[src/rtl/loader_pkg.sv]
// ============================================================================
// Module   : loader_pkg
// Brief    : Shared types and helpers for the UART program loader.
// Revision : 1.0
// ============================================================================
`default_nettype none

package loader_pkg;

    typedef enum logic [2:0] {
        ST_IDLE = 3'd0,
        ST_RECV = 3'd1,
        ST_ACK  = 3'd2,
        ST_NAK  = 3'd3,
        ST_RUN  = 3'd4
    } state_t;

    localparam logic [7:0] DEFAULT_ACK = 8'hAA;
    localparam logic [7:0] DEFAULT_NAK = 8'hEE;

    // Replace byte lane 'lane' of a 32-bit word (lane 0 = bits [7:0]).
    function automatic logic [31:0] set_lane(input logic [31:0] w,
                                             input logic [1:0]  lane,
                                             input logic [7:0]  b);
        logic [31:0] r;
        r = w;
        case (lane)
            2'd0:    r[7:0]   = b;
            2'd1:    r[15:8]  = b;
            2'd2:    r[23:16] = b;
            default: r[31:24] = b;
        endcase
        return r;
    endfunction

endpackage

`default_nettype wire

[src/rtl/loader_word_asm.sv]
// ============================================================================
// Module   : loader_word_asm
// Brief    : Assembles four little-endian bytes into one 32-bit word.
// Revision : 1.0
// ============================================================================
`default_nettype none

module loader_word_asm
    import loader_pkg::*;
(
    input  logic        clk,
    input  logic        rstn,
    input  logic        clear,
    input  logic        byte_valid,
    input  logic [7:0]  byte_in,
    output logic        word_valid,
    output logic [31:0] word
);

    logic [1:0]  byte_idx;
    logic [31:0] acc;

    // The fourth byte is merged combinationally so the word can be stored
    // on the same edge that accepts it.
    assign word_valid = byte_valid && (byte_idx == 2'd3);
    assign word       = set_lane(acc, 2'd3, byte_in);

    always_ff @(posedge clk or negedge rstn) begin
        if (!rstn) begin
            byte_idx <= 2'd0;
            acc      <= '0;
        end else if (clear) begin
            byte_idx <= 2'd0;
            acc      <= '0;
        end else if (byte_valid) begin
            acc      <= set_lane(acc, byte_idx, byte_in);
            byte_idx <= byte_idx + 2'd1;
        end
    end

endmodule

`default_nettype wire

[src/rtl/uart_program_loader.sv]
// ============================================================================
// Module   : uart_program_loader
// Brief    : Receives an instruction image over UART, answers ACK/NAK, then
//            releases the core from reset.
// Revision : 1.0
// ============================================================================
`default_nettype none

module uart_program_loader
    import loader_pkg::*;
#(
    parameter int         WORDS       = 32,
    parameter logic [7:0] ACK_BYTE    = DEFAULT_ACK,
    parameter logic [7:0] NAK_BYTE    = DEFAULT_NAK,
    parameter int         TIMEOUT_CYC = 1_000_000
) (
    input  logic                 clk,
    input  logic                 rstn,
    input  logic [7:0]           rdata,
    input  logic                 rx_ready,
    input  logic                 ferr,
    output logic [7:0]           tx_data,
    output logic                 tx_start,
    input  logic                 tx_busy,
    output logic [32*WORDS-1:0]  i_memory,
    output logic                 core_rstn,
    output logic                 loaded,
    output logic                 error
);

    localparam int WIDX_W = $clog2(WORDS + 1);
    localparam int TMO_W  = (TIMEOUT_CYC > 1) ? $clog2(TIMEOUT_CYC) : 1;

    state_t            state, next_state;
    logic [WIDX_W-1:0] n_words;
    logic [WIDX_W-1:0] word_idx;
    logic              byte_valid;
    logic              word_valid;
    logic [31:0]       word;
    logic              tmo_hit;
    logic              load_count;
    logic              enter_ack;
    logic              enter_nak;
    logic              send;

    assign byte_valid = (state == ST_RECV) && rx_ready && !ferr;
    assign core_rstn  = (state == ST_RUN);
    assign loaded     = (state == ST_RUN);

    loader_word_asm u_word_asm (
        .clk        (clk),
        .rstn       (rstn),
        .clear      (state != ST_RECV),
        .byte_valid (byte_valid),
        .byte_in    (rdata),
        .word_valid (word_valid),
        .word       (word)
    );

    generate
        if (TIMEOUT_CYC > 0) begin : g_timeout
            localparam logic [TMO_W-1:0] TMO_LAST = TMO_W'(TIMEOUT_CYC - 1);
            logic [TMO_W-1:0] tmo_cnt;

            always_ff @(posedge clk or negedge rstn) begin
                if (!rstn)
                    tmo_cnt <= '0;
                else if (state == ST_RECV && !rx_ready && !tmo_hit)
                    tmo_cnt <= tmo_cnt + TMO_W'(1);
                else
                    tmo_cnt <= '0;
            end

            // A byte arriving on the terminal cycle takes priority.
            assign tmo_hit = (state == ST_RECV) && !rx_ready && (tmo_cnt == TMO_LAST);
        end else begin : g_no_timeout
            assign tmo_hit = 1'b0;
        end
    endgenerate

    always_ff @(posedge clk or negedge rstn) begin
        if (!rstn)
            state <= ST_IDLE;
        else
            state <= next_state;
    end

    always_comb begin
        next_state = state;
        load_count = 1'b0;
        enter_ack  = 1'b0;
        enter_nak  = 1'b0;
        send       = 1'b0;
        case (state)
            ST_IDLE: begin
                if (rx_ready) begin
                    if (!ferr && rdata != 8'd0 && int'(rdata) <= WORDS) begin
                        next_state = ST_RECV;
                        load_count = 1'b1;
                    end else begin
                        next_state = ST_NAK;
                        enter_nak  = 1'b1;
                    end
                end
            end
            ST_RECV: begin
                if (rx_ready && ferr) begin
                    next_state = ST_NAK;
                    enter_nak  = 1'b1;
                end else if (word_valid && (word_idx + WIDX_W'(1)) == n_words) begin
                    next_state = ST_ACK;
                    enter_ack  = 1'b1;
                end else if (tmo_hit) begin
                    next_state = ST_NAK;
                    enter_nak  = 1'b1;
                end
            end
            ST_ACK, ST_NAK: begin
                // Leave on the cycle after the strobe so it stays one cycle wide.
                if (tx_start)
                    next_state = (state == ST_ACK) ? ST_RUN : ST_IDLE;
                else if (!tx_busy)
                    send = 1'b1;
            end
            ST_RUN: begin
                next_state = ST_RUN;
            end
            default: begin
                next_state = ST_IDLE;
            end
        endcase
    end

    always_ff @(posedge clk or negedge rstn) begin
        if (!rstn) begin
            i_memory <= '0;
            tx_data  <= 8'd0;
            tx_start <= 1'b0;
            error    <= 1'b0;
            n_words  <= '0;
            word_idx <= '0;
        end else begin
            tx_start <= send;
            if (load_count) begin
                n_words  <= WIDX_W'(rdata);
                word_idx <= '0;
                i_memory <= '0;
                error    <= 1'b0;
            end
            if (word_valid) begin
                for (int k = 0; k < WORDS; k++) begin
                    if (word_idx == WIDX_W'(k))
                        i_memory[k*32 +: 32] <= word;
                end
                word_idx <= word_idx + WIDX_W'(1);
            end
            if (enter_ack)
                tx_data <= ACK_BYTE;
            if (enter_nak) begin
                tx_data <= NAK_BYTE;
                error   <= 1'b1;
            end
        end
    end

endmodule

`default_nettype wire

[config.mk]
export PLATFORM = ihp-sg13g2
export DESIGN_NAME = uart_program_loader
export DESIGN_NICKNAME = d
export VERILOG_FILES = /design/src/rtl/loader_pkg.sv /design/src/rtl/loader_word_asm.sv /design/src/rtl/uart_program_loader.sv
export SDC_FILE = /design/constraint.sdc
export NUM_CORES = 2
export LEC_CHECK = 0
export ABC_AREA = 1
export BUFFER_PORTS_ARGS = -buffer_cell sg13g2_buf_2
export CORE_MARGIN = 22
export CORE_UTILIZATION = 54
export CTS_CLUSTER_SIZE = 7
export DETAILED_ROUTE_END_ITERATION = 6
export GPL_TIMING_DRIVEN = 0
export PLACE_DENSITY_LB_ADDON = 0.15
export RECOVER_POWER = 100
export SYNTH_ARGS = -nofsm -noshare
export SYNTH_HDL_FRONTEND = slang
export SYNTH_SLANG_ARGS = --single-unit
[constraint.sdc]
create_clock -name clk -period 2.4 [get_ports clk]
set_input_delay 0.48 -clock clk [delete_from_list [all_inputs] [get_ports clk]]
set_output_delay 0.48 -clock clk [all_outputs]
set_load 0.005 [all_outputs]
==> out/metrics.cfg <==
[worst_hold_path]
min_from = tx_busy
hold_path.class = input port to flop

[clock_tree]
cts_tree = built
htree_levels = 5
numClockSinks = 1089
cts-root-buf = buf_16
cts_hold_buf = 0
path_clk_slew_ps = 20
cts_buffer_depth = 4
insertion_delay_ps = 410
cts_buffers = 205

[synthesis]
syn_inst = 3936
netlist.area_leader.share = 0.682
synth_area_um2 = 78200
seq_area_frac_synth = 0.682
ys_warn_count = 1
ys_ff_latch = 1089
ys_types = 24
yosys.area.top_type = dfrbpq_1
synth_area_leaders = dfrbpq_1 (68%), o21ai_1 (12%), nand3_1 (12%)
avgSynthCellArea_um2 = 19.9

[critical_path]
path_class = input port to flop
start_kind = input port
r2r_slack_ps = 110
ff2ff_path_depth = 18
r2r_end = i_memory[261]
slowest_stage = buf_1
crit_arrival_ps = 2690
crit_path_end_kind = flop
crit_end = i_memory[323]
path_depth = 14
required_ps = 2670
rr_startpoint = state[0]
crit_fanout = 8
crit_buf_inv = 8
cpMostUsedCell = buf_2
slowest_delay_ps = 230
crit_start = rdata[3]
critPathTopFamily = buffers and inverters
path_cells = buf_2 > inv_2 > nand3_1 > xnor2_1 > nand4_1 > nor3_2 > inv_1 > buf_2 > buf_1 > buf_2 > buf_2 > buf_2 > nand3_1 > o21ai_1

[cells_and_area]
final_cell_mix = buf_1 (1918), dfrbpq_1 (1089), o21ai_1 (1063)
mostFrequentLayoutCell = buf_1
diodes = 0
nets = 5832
layout-drive-gt1-share = 0.0759
synthToLayoutAreaGrowth_pct = 28.0
utilization = 0.696

[die]
tap-cell-count = 0
start_util = 0.544
die_h_um = 425
die_x_um = 425
top_level_ports = 1049
num_rows = 100
dieArea_um2 = 180000
core-area_um2 = 144000

[route]
vias_per_cell = 7.17
vias = 41700
drc = 0
dr.first_iter.drc_count = 3614
final_antenna_net_count = 0
routed_wl_mm = 278
wl_per_cell_um = 47.7
drtPass1Iterations = 5

[grt]
grt_overflow = 0
grt_max_degree = 17
grt_use_total = 0.191
grt_pass1_wl_mm = 373
grt.busiest_layer = Metal2
antenna_found_initial = 0
grt_util_metal3 = 0.327
grt_pass1_vias = 40200
metal2_usage = 0.429
grt_use_metal4 = 0.0162

[timing]
drv_fanout = 1
finClkSkew_ps = 12.2
setup_viol = 1
fmax_mhz = 413
final.setup.worst_slack_ps = -22.3
slew_violations = 0
rsz0062_at_grt = true
tightest_slew_ps = 501
min_period_ps = 2420
period_share = 1.01
relSlewSlack = 0.800
hold_viol = 0

[flow_run]
drv_cap = 0

[power_and_ir_drop]
peakVddDrop_mv = 10.9
p_total_uw = 45700
pwr_density_cell_nw_per_um2 = 457
p_leak_uw = 3.39

[run_status]
violations = max-fanout violations, negative setup slack
status = finished, violations left

[placed_design]
hpwl_mm = 221
io_buffers = 1046
gp_congestion = 0.620

## power breakdown
part           internal [µW]  total (µW)  switching, µW
Sequential             24800       24900           58.6
Combinational            383        2180           1800
Clock                  12700       18700           5970
## Yosys cell counts
cell type / n
a21o_1: 2
a21oi_1: 10
and2_1: 2
buf_1: 318
buf_2: 145
dfrbpq_1: 1089
inv_1: 69
nand2_1: 87
nand2_2: 2
nand2b_1: 6
nand2b_2: 1
nand3_1: 1031
nand4_1: 5
nor2_1: 61
nor2_2: 1
nor2b_1: 2
nor2b_2: 1
nor3_1: 24
nor3_2: 4
nor4_1: 3
o21ai_1: 1063
tielo: 1
xnor2_1: 8
xor2_1: 1
## per-layer routing
layer   part of all wire  routed length [µm]
Metal5            0.0060                1670
Metal4             0.074               20600
Metal3              0.48              132000
Metal2              0.44              123000
## state kept, by name, indices dropped and copies added, names as in the netlist
register / flops
word_idx: 6
u_word_asm.byte_idx: 2
state: 3
u_word_asm.acc: 24
n_words: 6
error: 1
i_memory: 1024
g_timeout.tmo_cnt: 20
tx_start: 1
tx_data: 2
## worst min-delay path by stage
stage | slack (ps) | endpoint | depth (start not counted)
final | 200 | tx_start | 2
after global routing | 140 | tx_start | 2
after floorplan | 260 | g_timeout.tmo_cnt[0] | 1
after detailed placement | 280 | g_timeout.tmo_cnt[0] | 1
after global placement | 270 | g_timeout.tmo_cnt[0] | 1
after CTS | 140 | tx_start | 2
## area by class of cell
type,count,area (µm²)
tie cells,2,14.5
fillers,6731,43600
multi-input cells,2314,20800
flip-flops and latches,1089,53300
clock buffers,210,9500
inverters,69,381
plain buffers,460,3630
repair buffers,1678,12400
## repair_timing
action	4_1_cts	5_1_grt
setup buffers	0	1
setup endpoints to repair	679	675
pin swaps	0	1
resized for setup	19	67
## metrics by stage
step | cells | hold slack [ps] | setup TNS, ps | area (µm²) | setup WS, ps
2_1_floorplan | 3937 | 259 | 0 | 78200 | 552
3_3_place_gp | 4983 | 275 | - | 87700 | -11750
3_5_place_dp | 5614 | 277 | -557040 | 92300 | -984
4_1_cts | 5821 | 143 | 0 | 102000 | 3.69
5_1_grt | 5822 | 141 | -6.91 | 100000 | -3.23
6_report | 5822 | 204 | -22.3 | 100000 | -22.3
## kinds of logic after synthesis
logic type      synth area share
simple gates               0.140
compound gates             0.125
other cells            0.0000928
flops                      0.682
buf+inv                   0.0511
xor+xnor                 0.00167
No activity file was read; power rests on OpenSTA's default activity.
